**src/rtl/clk_div_multi_pkg.sv**
```systemverilog
// Shared rate codes and helpers for the multi-rate clock divider.
package clk_div_multi_pkg;

  // rate_sel encodings
  localparam logic [2:0] RATE_P0     = 3'd0;
  localparam logic [2:0] RATE_P1     = 3'd1;
  localparam logic [2:0] RATE_P2     = 3'd2;
  localparam logic [2:0] RATE_P3     = 3'd3;
  localparam logic [2:0] RATE_CUSTOM = 3'd4;

  // Smallest divisor that still yields one low and one high cycle.
  localparam int MIN_DIV = 2;

  // Codes above RATE_CUSTOM are unused and fall back to the slowest preset.
  function automatic logic [2:0] map_rate(input logic [2:0] sel);
    return (sel > RATE_CUSTOM) ? RATE_P0 : sel;
  endfunction

endpackage

```
**src/rtl/clk_div_multi_lut.sv**
```systemverilog
// Combinational divisor lookup: rate code -> clamped divisor and mapped code.
module clk_div_lut
  import clk_div_multi_pkg::*;
#(
  parameter int CNT_W = 23,
  parameter int DIV0  = 5000000,
  parameter int DIV1  = 2000000,
  parameter int DIV2  = 1000000,
  parameter int DIV3  = 500000
) (
  input  logic [2:0]       rate_sel_i,
  input  logic [CNT_W-1:0] div_custom_i,
  output logic [CNT_W-1:0] div_o,
  output logic [2:0]       rate_o
);

  logic [CNT_W-1:0] raw_div;

  // Pick the divisor for the mapped code, then clamp so the output always toggles.
  always_comb begin
    rate_o = map_rate(rate_sel_i);
    unique case (rate_o)
      RATE_P1:     raw_div = CNT_W'(DIV1);
      RATE_P2:     raw_div = CNT_W'(DIV2);
      RATE_P3:     raw_div = CNT_W'(DIV3);
      RATE_CUSTOM: raw_div = div_custom_i;
      default:     raw_div = CNT_W'(DIV0);
    endcase
    div_o = (raw_div < CNT_W'(MIN_DIV)) ? CNT_W'(MIN_DIV) : raw_div;
  end

endmodule

```
**src/rtl/clk_div_multi.sv**
```systemverilog
// Programmable clock divider / tick generator. Rate changes are latched only
// on the period wrap, so clk_out never produces a short or long glitch phase.
module clk_div_multi
  import clk_div_multi_pkg::*;
#(
  parameter int CNT_W = 23,
  parameter int DIV0  = 5000000,
  parameter int DIV1  = 2000000,
  parameter int DIV2  = 1000000,
  parameter int DIV3  = 500000
) (
  input  logic             clk_in,
  input  logic             rst,
  input  logic             en,
  input  logic [2:0]       rate_sel,
  input  logic [CNT_W-1:0] div_custom,
  output logic             clk_out,
  output logic             tick,
  output logic             led,
  output logic [2:0]       rate_act
);

  logic [CNT_W-1:0] lut_div;
  logic [2:0]       lut_rate;

  logic [CNT_W-1:0] cnt_q,      cnt_d;
  logic [CNT_W-1:0] div_act_q,  div_act_d;
  logic [2:0]       rate_act_q, rate_act_d;
  logic             clk_out_q,  clk_out_d;
  logic             tick_q,     tick_d;
  logic             led_q,      led_d;
  logic             wrap;

  clk_div_lut #(
    .CNT_W (CNT_W),
    .DIV0  (DIV0),
    .DIV1  (DIV1),
    .DIV2  (DIV2),
    .DIV3  (DIV3)
  ) u_lut (
    .rate_sel_i   (rate_sel),
    .div_custom_i (div_custom),
    .div_o        (lut_div),
    .rate_o       (lut_rate)
  );

  // >= rather than == so a divisor that shrank below cnt still wraps promptly.
  assign wrap = (cnt_q >= div_act_q);

  // Next-state: advance or wrap when enabled, otherwise hold everything but tick.
  always_comb begin
    cnt_d      = cnt_q;
    div_act_d  = div_act_q;
    rate_act_d = rate_act_q;
    clk_out_d  = clk_out_q;
    led_d      = led_q;
    tick_d     = 1'b0;
    if (en) begin
      if (wrap) begin
        cnt_d      = CNT_W'(1);
        div_act_d  = lut_div;
        rate_act_d = lut_rate;
        tick_d     = 1'b1;
      end else begin
        cnt_d = cnt_q + CNT_W'(1);
      end
      // Low for the first floor(D/2) counts, high for the rest of the period.
      clk_out_d = (cnt_q > (div_act_q >> 1));
      led_d     = clk_out_q;
    end
  end

  // State registers; reset restarts a full period under the current selection.
  always_ff @(posedge clk_in) begin
    if (rst) begin
      cnt_q      <= CNT_W'(1);
      div_act_q  <= lut_div;
      rate_act_q <= lut_rate;
      clk_out_q  <= 1'b0;
      tick_q     <= 1'b0;
      led_q      <= 1'b0;
    end else begin
      cnt_q      <= cnt_d;
      div_act_q  <= div_act_d;
      rate_act_q <= rate_act_d;
      clk_out_q  <= clk_out_d;
      tick_q     <= tick_d;
      led_q      <= led_d;
    end
  end

  assign clk_out  = clk_out_q;
  assign tick     = tick_q;
  assign led      = led_q;
  assign rate_act = rate_act_q;

endmodule

```
**config.mk**
```make
export PLATFORM = asap7
export DESIGN_NAME = clk_div_multi
export DESIGN_NICKNAME = d
export VERILOG_FILES = /design/src/rtl/clk_div_multi_pkg.sv /design/src/rtl/clk_div_multi_lut.sv /design/src/rtl/clk_div_multi.sv
export SDC_FILE = /design/constraint.sdc
export NUM_CORES = 1
export LEC_CHECK = 0
export ABC_AREA = 1
export BUFFER_PORTS_ARGS = -buffer_cell BUFx2_ASAP7_75t_R
export CAP_MARGIN = 40
export CORE_ASPECT_RATIO = 0.6
export CORE_MARGIN = 1.5
export CORE_UTILIZATION = 23
export CORNER = BC
export CTS_BUF_LIST = BUFx16f_ASAP7_75t_R
export CTS_CLUSTER_SIZE = 20
export DETAILED_ROUTE_END_ITERATION = 8
export PLACE_DENSITY = 0.48
export SYNTH_ARGS = -nofsm -noshare
export SYNTH_HDL_FRONTEND = slang
export SYNTH_SLANG_ARGS = --single-unit
```
**constraint.sdc**
```tcl
# times in ps, capacitances in fF
create_clock -name clk_in -period 244 [get_ports clk_in]
set_input_delay 0 -clock clk_in [delete_from_list [all_inputs] [get_ports clk_in]]
set_output_delay 0 -clock clk_in [all_outputs]
set_load 1 [all_outputs]
```
==> run metrics, run 1 <==
status=finished clean; Internal Pwr Total=roughly 0.67 mW; Core ar.=around 290 um^2; FF-to-FF setup slack=between 10 and 15 ps; final count of hold timing violations=0; Crit Reg-Reg Startpoint=div_act_q[14]; Final Setup Violations=0; max frequency=4290 MHz; Syn Area/Cell=roughly 0.12 um^2; Cell Area, Synth=68.5 um^2; CP max stage delay=~49 ps; share of power burned in registers=0.371; WS Path Type=reg2reg; proportion of power drawn by combinational gates=0.235; Worst-Skew Late Latency=~34 ps; Worst Path Arrival=around 260 ps; Layout Utilization=0.268; final setup margin=roughly 11 ps; number of fill cells in the layout=about 1,300; HP Class=in2reg; Setup crit start=div_act_q[14]; worst ir drop on vdd=roughly 0.0041 V; Max Cap Viol=0; number of global-route vias before repair=4,261; Top Ports=35; via count=between 4,000 and 5,000; clk root buf=BUFx16f; Initial DRC Count=24; hold slack=1.40 ps; Yosys reg bits=52; area of the die=a little over 400 um^2; Overflow after GRT=0; Worst slew margin=0.743; Antenna Nets Post-Route=0; CP max-delay cell=DFFHQNx1; CTS sink count=52; largest net degree at the start of global routing=27; Clock Pin Slew Worst Setup and Hold Paths=11 ps; first-pass GRT wire length=2480 um; CTS tree=done; switch share=0.310; Tcrit/Tclk final=0.955; Critical Path End Type=flop; Pre-antenna DRT Iters=2; R2R Path End=cnt_q[4]; most used cell, CP=NAND2x2; ys flop type=DFFHQNx1; sequential fraction of the synthesis area=0.222; synth unique cells=33; clock share of power=0.394; vias per std cell=approximately 6.4; most frequent cells in the layout=100 x NAND2x1, 93 x NOR2x1, 84 x INVx1; Power, Total=0.972 mW; Worst R2R Path Depth=10; placer's final routability congestion estimate=between 0.5 and 0.6; Total Wirelength=about 1700 um; Period minus WS final=233 ps; largest cells by area after synthesis=DFFHQNx1 22%, NAND2x1 13%, NOR2x1 12%, NAND3x1 8.2%, INVx1 5.4%; gr usage total=0.0490; async set-reset flop share out of synthesis=0; Die W=between 20 and 30 um; PortBufs=34; cts bufs inserted=5; setup TNS=0 ps; Slew @ Worst Pin=approximately 82 ps; Total Nets Final=between 600 and 700; H-tree levels=2; DRC viols=0; RSZ-0062 raised after global routing=false; net count after synthesis=between 600 and 700; Setup Skew=2.95 ps; ant diodes=0; yosys warns=1; clk buf depth=2; area post-placement=roughly 75 um^2; Synth area leader=DFFHQNx1; Critical Path End=cnt_q[4]; area grow syn2layout=15.1%; non-filler instance count after layout=around 770; most common cell after layout, fill and taps aside=NAND2x1; CP Max Fanout=26; Initial Util=0.233; Synth top area share=0.222; dpl hpwl=1380 um; Die Y=around 16 um; Startpoint Class=flop; power density over the cells=about 12,000 nW/um^2; row cnt=between 40 and 50; CP Cell Sequence=XNOR2x1, NAND2x2, INVx2, NAND2x1, NOR2x1, NAND2x2, NOR2x2, OAI21x1, BUFx6f, AND4x1; Worst EP required=about 270 ps; placed insts=738; Mapped Cells=approximately 590; WL per Instance=approximately 2.2 um; Lkg Pwr=53.4 nW; worst slack, placed=~9.2 ps; Slew Limit Fails=0; NetSw=between 0.3 and 0.4 mW; final instance area=between 70 and 80 um^2; fraction of layout cells with a size suffix above 1=0.286
[sequential cells by signal (all words and copies together) (netlist names)]
register,flops
led,1
rate_act,3
tick,1
div_act_q,23
clk_out,1
cnt_q,23
[synthesized netlist by cell type, types with 5 or more instances]
library cell and n:
NAND2x2 7, AND4x1 7, XNOR2x1 8, INVx1 84
XOR2x2 19, DFFHQNx1 52, NAND2x1 100, NOR3x1 12
OA21x2 14, NAND3x1 35, AND3x1 11, XOR2x1 5
BUFx3 11, AO21x1 13, BUFx6f 6, MAJx2 7
OAI21x1 25, XNOR2x2 6, AOI21x1 24, BUFx4f 6
AND2x2 15, NOR2x1 93, BUFx2 12
[cell type report]
cell class / count / area (um^2) / share of cell area
clock buffers: 6 / 1.92 / 0.0244
clock inverters: 2 / 0.452 / 0.00574
inverters: 88 / 3.91 / 0.0496
multi-input cells: 418 / 46.0 / 0.584
flip-flops and latches: 52 / 15.2 / 0.192
well taps: 98 / 2.86 / 0.0363
repair buffers: 103 / 8.50 / 0.108
[cells by family after synthesis]
logic type                 synth area share
xor gates and xnor gates             0.0918
buffers and inverters                 0.107
and+or+nand+nor                       0.430
DFF                                   0.222
AOI/OAI and AO/OA                     0.137
adders and majority gates            0.0134
[timing repair]
item	in CTS	in global routing
resized for setup	0	0
hold buffers	21	0
setup buffers	0	0
endpoints found under the hold margin	20	0
[routing by layer]
| layer | vias to the layer above | routed length [um] | GRT usage |
|---|---|---|---|
| M7 | - | 0 | 0 |
| M5 | 0 | 19 | 0.00736 |
| M2 | 2679 | 930 | 0.150 |
| M6 | 0 | 0 | 0 |
| M3 | 206 | 573 | 0.0684 |
| M1 | 1967 | - | - |
| M4 | 23 | 134 | 0.0155 |
[power groups by stage]
stage                     combinational (mW)  sequential, mW  clock (mW)
after floorplan                        0.180           0.366           0
after global placement                 0.222           0.370           0
after detailed placement               0.221           0.370           0
after CTS                              0.230           0.361       0.387
after global routing                   0.240           0.361       0.398
final                                  0.229           0.361       0.383
[worst min-delay path by stage]
stage / slack, ps / end / depth (start not counted) / startpoint
finish: 1 / cnt_q[21] / 4 / rst
CTS: 0.1 / cnt_q[21] / 4 / rst
floorplan: -5 / cnt_q[21] / 1 / rst
global placement: 14 / cnt_q[21] / 2 / rst
detailed placement: 14 / cnt_q[21] / 2 / rst
global route: 2 / cnt_q[21] / 4 / rst
[worst max-delay path: cells and delay by family, from the launching register on]
kind                   cells  cell delay, ps
buffers and inverters      2              36
flip-flops                 1              49
XOR/XNOR                   1              24
AND/OR/NAND/NOR            6              85
AO/OA/AOI/OAI              1              20
No activity file was read; power rests on OpenSTA's default activity.
==> inputs of run 2 (changes only) <==
--- a/config.mk
+++ b/config.mk
@@ -16,6 +16,7 @@
 export CTS_CLUSTER_SIZE = 20
 export DETAILED_ROUTE_END_ITERATION = 8
 export PLACE_DENSITY = 0.48
+export RECOVER_POWER = 50
 export SYNTH_ARGS = -nofsm -noshare
 export SYNTH_HDL_FRONTEND = slang
 export SYNTH_SLANG_ARGS = --single-unit
==> run 2 against run 1 <==
  * Register-to-register slack about the same
  * Final area about the same
  * First-iteration DRC count stayed put
  * Critical endpoint unchanged
  * Critical path depth stayed put
  * Die area unchanged
  * Highest routed layer unchanged
  * Sequential share of layout area about the same
  * Global-route usage did not move
  * Critical path type unchanged
  * Maximum frequency did not move
  * Routed wire length stayed put
  * Clock skew stayed put
==> run metrics, run 2 (synthesis gave the netlist of run 1 again) <==
status=finished clean; via count=4,874 (-0.021%); R2R Path End=cnt_q[4]; Initial Util=0.233 (unchanged); RSZ-0062 raised after global routing=false; cts bufs inserted=5 (unchanged); Slew Limit Fails=0 (unchanged); dpl hpwl=1380 um (unchanged); postcts setup bufs=0 (unchanged); max frequency=4290 MHz (unchanged); Top Ports=35 (unchanged); Tcrit/Tclk final=0.955 (unchanged); WS Path Type=reg2reg; largest net degree at the start of global routing=27 (unchanged); power density over the cells=12,300 nW/um^2 (about the same); Worst EP required=269 ps (about the same); DRC viols=0 (unchanged); Worst Path Arrival=258 ps (about the same); H-tree levels=2 (unchanged); CP Max Fanout=26 (unchanged); clk buf depth=2 (unchanged); clk root buf=BUFx16f; final setup margin=10.9 ps (unchanged); most frequent cells in the layout=100 x NAND2x1, 93 x NOR2x1, 84 x INVx1; HP Class=in2reg; gr usage total=0.0490 (unchanged); # hold bufs at CTS=21 (unchanged); Slew @ Worst Pin=82.4 ps (unchanged); Critical Path End=cnt_q[4]; area grow syn2layout=15.0% (about the same); Total Wirelength=1660 um (unchanged); footprint of the multi-input gates=46.0 um^2 (unchanged); row cnt=49 (unchanged); worst slack, placed=9.20 ps (unchanged); first-pass GRT wire length=2480 um (unchanged); Antenna Nets Post-Route=0 (unchanged); Core ar.=294 um^2 (unchanged); area of the die=414 um^2 (unchanged); ant diodes=0 (unchanged); hold slack=1.40 ps (unchanged); Setup Skew=2.95 ps (unchanged); Setup crit start=div_act_q[14]; placer's final routability congestion estimate=0.554 (unchanged); Lkg Pwr=53.3 nW (-0.13%); Worst R2R Path Depth=10 (unchanged); number of fill cells in the layout=1,343 (+0.075%); Max Cap Viol=0 (unchanged); post-CTS resize count=0 (unchanged); most common cell after layout, fill and taps aside=NAND2x1; Pre-antenna DRT Iters=2 (unchanged); Initial DRC Count=24 (unchanged); PortBufs=34 (unchanged); setup TNS=0 ps (unchanged); Critical Path End Type=flop; FF-to-FF setup slack=11 ps (about the same); Worst slew margin=0.743 (unchanged); non-filler instance count after layout=767 (unchanged); vias per std cell=6.35 (about the same); Total Nets Final=697 (unchanged); Clock Pin Slew Worst Setup and Hold Paths=11 ps (about the same); Period minus WS final=233 ps (unchanged); number of global-route vias before repair=4,261 (unchanged); Worst-Skew Late Latency=34 ps (about the same); CTS tree=done; Overflow after GRT=0 (unchanged); placed insts=738 (unchanged); Die W=25.3 um (unchanged); Crit Reg-Reg Startpoint=div_act_q[14]; Die Y=16.4 um (unchanged); Final Setup Violations=0 (unchanged); worst ir drop on vdd=0.00409 V (about the same); WL per Instance=2.16 um (unchanged); Startpoint Class=flop; fraction of layout cells with a size suffix above 1=0.286 (unchanged); final count of hold timing violations=0 (unchanged); CTS sink count=52 (unchanged); FF+latch area=15.2 um^2 (unchanged); Layout Utilization=0.268 (about the same)
## run 2: cell count changes in the layout (fill, tap and decap cells not counted)
cell,change
BUFx3,-2
BUFx2,+2
## run 2: critical path, stage by stage, from the launching register on
cell and delay, ps:
DFFHQNx1 49, XNOR2x1 24, NAND2x2 15, INVx2 6, NAND2x1 8, NOR2x1 13, NAND2x2 11, NOR2x2 9
OAI21x1 20, BUFx6f 30, AND4x1 28
## run 2: stage by stage
stage	area, um^2	power (mW)
after global placement	74.9	0.592
after floorplan	68.5	0.546
final	78.7	0.972
after CTS	78.8	0.977
after detailed placement	74.9	0.591
after global routing	78.7	0.999
## run 2: report_power, final
group	switching, mW	internal [mW]
clock network	0.151	0.232
logic	0.131	0.0970
registers	0.0190	0.342
## run 2: layout make-up
class                      instances  share of cell area
clock buffer                       6              0.0244
clock inverter                     2             0.00574
inverter                          88              0.0496
multi-input combinational        418               0.584
sequential                        52               0.193
tap                               98              0.0363
timing repair buffer             103               0.108
## run 2: worst min path at each step
stage                      endpoint  cells past startpoint  startpoint  slack (ps)
after global placement    cnt_q[21]                      2         rst          14
after detailed placement  cnt_q[21]                      2         rst          14
after CTS                 cnt_q[21]                      4         rst         0.1
after global routing      cnt_q[21]                      4         rst           2
final                     cnt_q[21]                      4         rst           1
after floorplan           cnt_q[21]                      1         rst          -5
## run 2: metal layers
layer | track usage | vias up | wire [um] | share of wire
M2 | 0.150 | 2678 | 930 | 0.56
M4 | 0.0155 | 23 | 134 | 0.081
M5 | 0.00736 | 0 | 19 | 0.011
M6 | 0 | 0 | 0 | 0
M3 | 0.0684 | 206 | 573 | 0.35
M1 | - | 1967 | - | -
M7 | 0 | - | 0 | 0
==> inputs of run 3 (changes only) <==
--- a/config.mk
+++ b/config.mk
@@ -15,8 +15,8 @@
 export CTS_BUF_LIST = BUFx16f_ASAP7_75t_R
 export CTS_CLUSTER_SIZE = 20
 export DETAILED_ROUTE_END_ITERATION = 8
+export HOLD_SLACK_MARGIN = 2.0
 export PLACE_DENSITY = 0.48
-export RECOVER_POWER = 50
 export SYNTH_ARGS = -nofsm -noshare
 export SYNTH_HDL_FRONTEND = slang
 export SYNTH_SLANG_ARGS = --single-unit
==> run 3 against run 2 <==
  * Combinational power barely moved
  * Flip-flop and latch count did not move
  * Sequential power barely moved
  * Die area did not move
  * Utilization rose by 0.11 points
  * Clock power barely moved
  * Sequential share of layout area fell by 0.078 points
  * Clock skew fell by 0.14 ps
  * Worst setup slack improved by 0.50 ps
  * Maximum frequency rose by 0.21%
  * Routed wire length rose by 0.12%
  * Via count rose by 0.98%
  * Largest cell class unchanged
  * Largest power group unchanged
==> run metrics, run 3 (synthesis gave the netlist of run 1 again) <==
most common cell after layout, fill and taps aside=NAND2x1; ant diodes=0 (unchanged); most used cell, CP=NAND2x2; Layout Utilization=0.269 (+0.00109); grt M2 use=0.150 (+0.000168); most crowded layer after global routing=M2; Die Y=16.4 um (unchanged); CP Cell Sequence=XNOR2x1, NAND2x2, INVx2, NAND2x1, NOR2x1, NAND2x2, NOR2x2, OAI21x1, BUFx6f, AND4x1; Worst Path Buf+Inv=2 (unchanged); Die W=25.3 um (unchanged); WL per Instance=2.15 um (-0.40%); Internal Pwr Total=0.672 mW (+0.15%); Power, Total=0.974 mW (+0.24%); dpl hpwl=1380 um (unchanged); Lkg Pwr=53.6 nW (+0.54%); power density over the cells=12,300 nW/um^2 (-0.16%); NetSw=0.302 mW (+0.46%); Worst EP required=269 ps (about the same); Final Setup Violations=0 (unchanged); Worst R2R Path Depth=10 (unchanged); max frequency=4300 MHz (+0.21%); RSZ-0062 raised after global routing=false; non-filler instance count after layout=771 (+0.52%); Slew Limit Fails=0 (unchanged); first-pass GRT wire length=2490 um (+0.28%); M4 global-route usage=0.0156 (+0.0000926); CP max-delay cell=DFFHQNx1; Overflow after GRT=0 (unchanged); switch share=0.310 (+0.000675); fraction of layout cells with a size suffix above 1=0.290 (+0.00425); placer's final routability congestion estimate=0.554 (unchanged); most frequent cells in the layout=100 x NAND2x1, 93 x NOR2x1, 84 x INVx1; largest net degree at the start of global routing=27 (unchanged); Antenna Nets Post-Route=0 (unchanged); Total Wirelength=1660 um (+0.12%); placed insts=738 (unchanged); Core ar.=294 um^2 (unchanged); Min-Delay Path Depth=4 (unchanged); Initial DRC Count=35 (+46%); via count=4,922 (+0.98%); gr usage total=0.0490 (+0.0000664); Top Ports=35 (unchanged); share of power burned in registers=0.370 (about the same); Tcrit/Tclk final=0.953 (-0.00205); PortBufs=34 (unchanged); DRC viols=0 (unchanged); vias per std cell=6.38 (+0.46%); Setup Skew=2.82 ps (-0.137 ps); Total Nets Final=701 (+0.57%); number of global-route vias before repair=4,282 (+0.49%); Clock Pin Slew Worst Setup and Hold Paths=12 ps (about the same); Slew @ Worst Pin=82.5 ps (+0.119 ps); row cnt=49 (unchanged); area grow syn2layout=15.5%; Worst-Skew Late Latency=34 ps (about the same); post-CTS resize count=0 (unchanged); Startpoint Class=flop; postcts setup bufs=0 (unchanged); proportion of power drawn by combinational gates=0.236 (about the same); critical path depth in cells=10 (unchanged); H-tree levels=2 (unchanged); setup TNS=0 ps (unchanged); CP max stage delay=48 ps (about the same); clk root buf=BUFx16f; Critical Path End Type=flop; Worst slew margin=0.742 (about the same); Pre-antenna DRT Iters=2 (unchanged); status=finished clean; WS Path Type=reg2reg; Crit path max-delay family=simple AND/OR/NAND/NOR gates; HP Class=in2reg; CP Max Fanout=26 (unchanged); Initial Util=0.233 (unchanged); area of the die=414 um^2 (unchanged); clk buf depth=2 (unchanged); Period minus WS final=233 ps (-0.500 ps); CTS tree=done; # hold bufs at CTS=25 (+19%); Worst Path Arrival=258 ps (about the same); M3 Use GR=0.0684 (+0.0000736); Max Cap Viol=0 (unchanged); worst ir drop on vdd=0.00410 V (+0.23%); final count of hold timing violations=0 (unchanged); cts bufs inserted=5 (unchanged); clock share of power=0.394 (about the same); CTS sink count=52 (unchanged)
## run 3: tightest hold or removal path, cell delays in order
cell and delay, ps:
BUFx2 10, BUFx2 13, BUFx2 16, NOR2x1 9
## run 3: layer usage
layer,wire length [um],vias up
M3,573,207
M5,19,0
M6,0,0
M7,0,-
M2,936,2718
M1,-,1976
M4,130,21
## run 3: worst paths after layout
path | startpoint | endpoint | slack, ps
worst min register to register | clk_out | clk_out | 46
worst max-delay path | div_act_q[14] | cnt_q[4] | 11
worst max register to register | div_act_q[14] | cnt_q[4] | 11
worst min-delay path | rst | tick | 3
## run 3: per-stage QoR
step	instance area, um^2	hold WS (ps)	setup WS [ps]
final	79.1	3.10	11.4
after global routing	79.1	4.29	0.00622
after CTS	79.1	2.82	12.0
after detailed placement	74.9	13.7	9.20
after global placement	74.9	13.5	10.1
after floorplan	68.5	-5.27	17.2
## run 3: layout make-up
| cell class | instances | area, um^2 |
|---|---|---|
| fillers | 1341 | 215 |
| well taps | 98 | 2.86 |
| multi-input cells | 418 | 46.0 |
| inverters | 88 | 3.91 |
| repair buffers | 107 | 8.79 |
| clock buffers | 6 | 1.92 |
| flip-flops and latches | 52 | 15.2 |
| clock inverters | 2 | 0.452 |
## run 3: power by group through the flow
stage	logic, mW	clock network [mW]	registers, mW
after floorplan	0.180	0	0.366
after global placement	0.222	0	0.370
after detailed placement	0.221	0	0.370
after CTS	0.230	0.387	0.361
after global routing	0.241	0.398	0.361
final	0.230	0.384	0.361
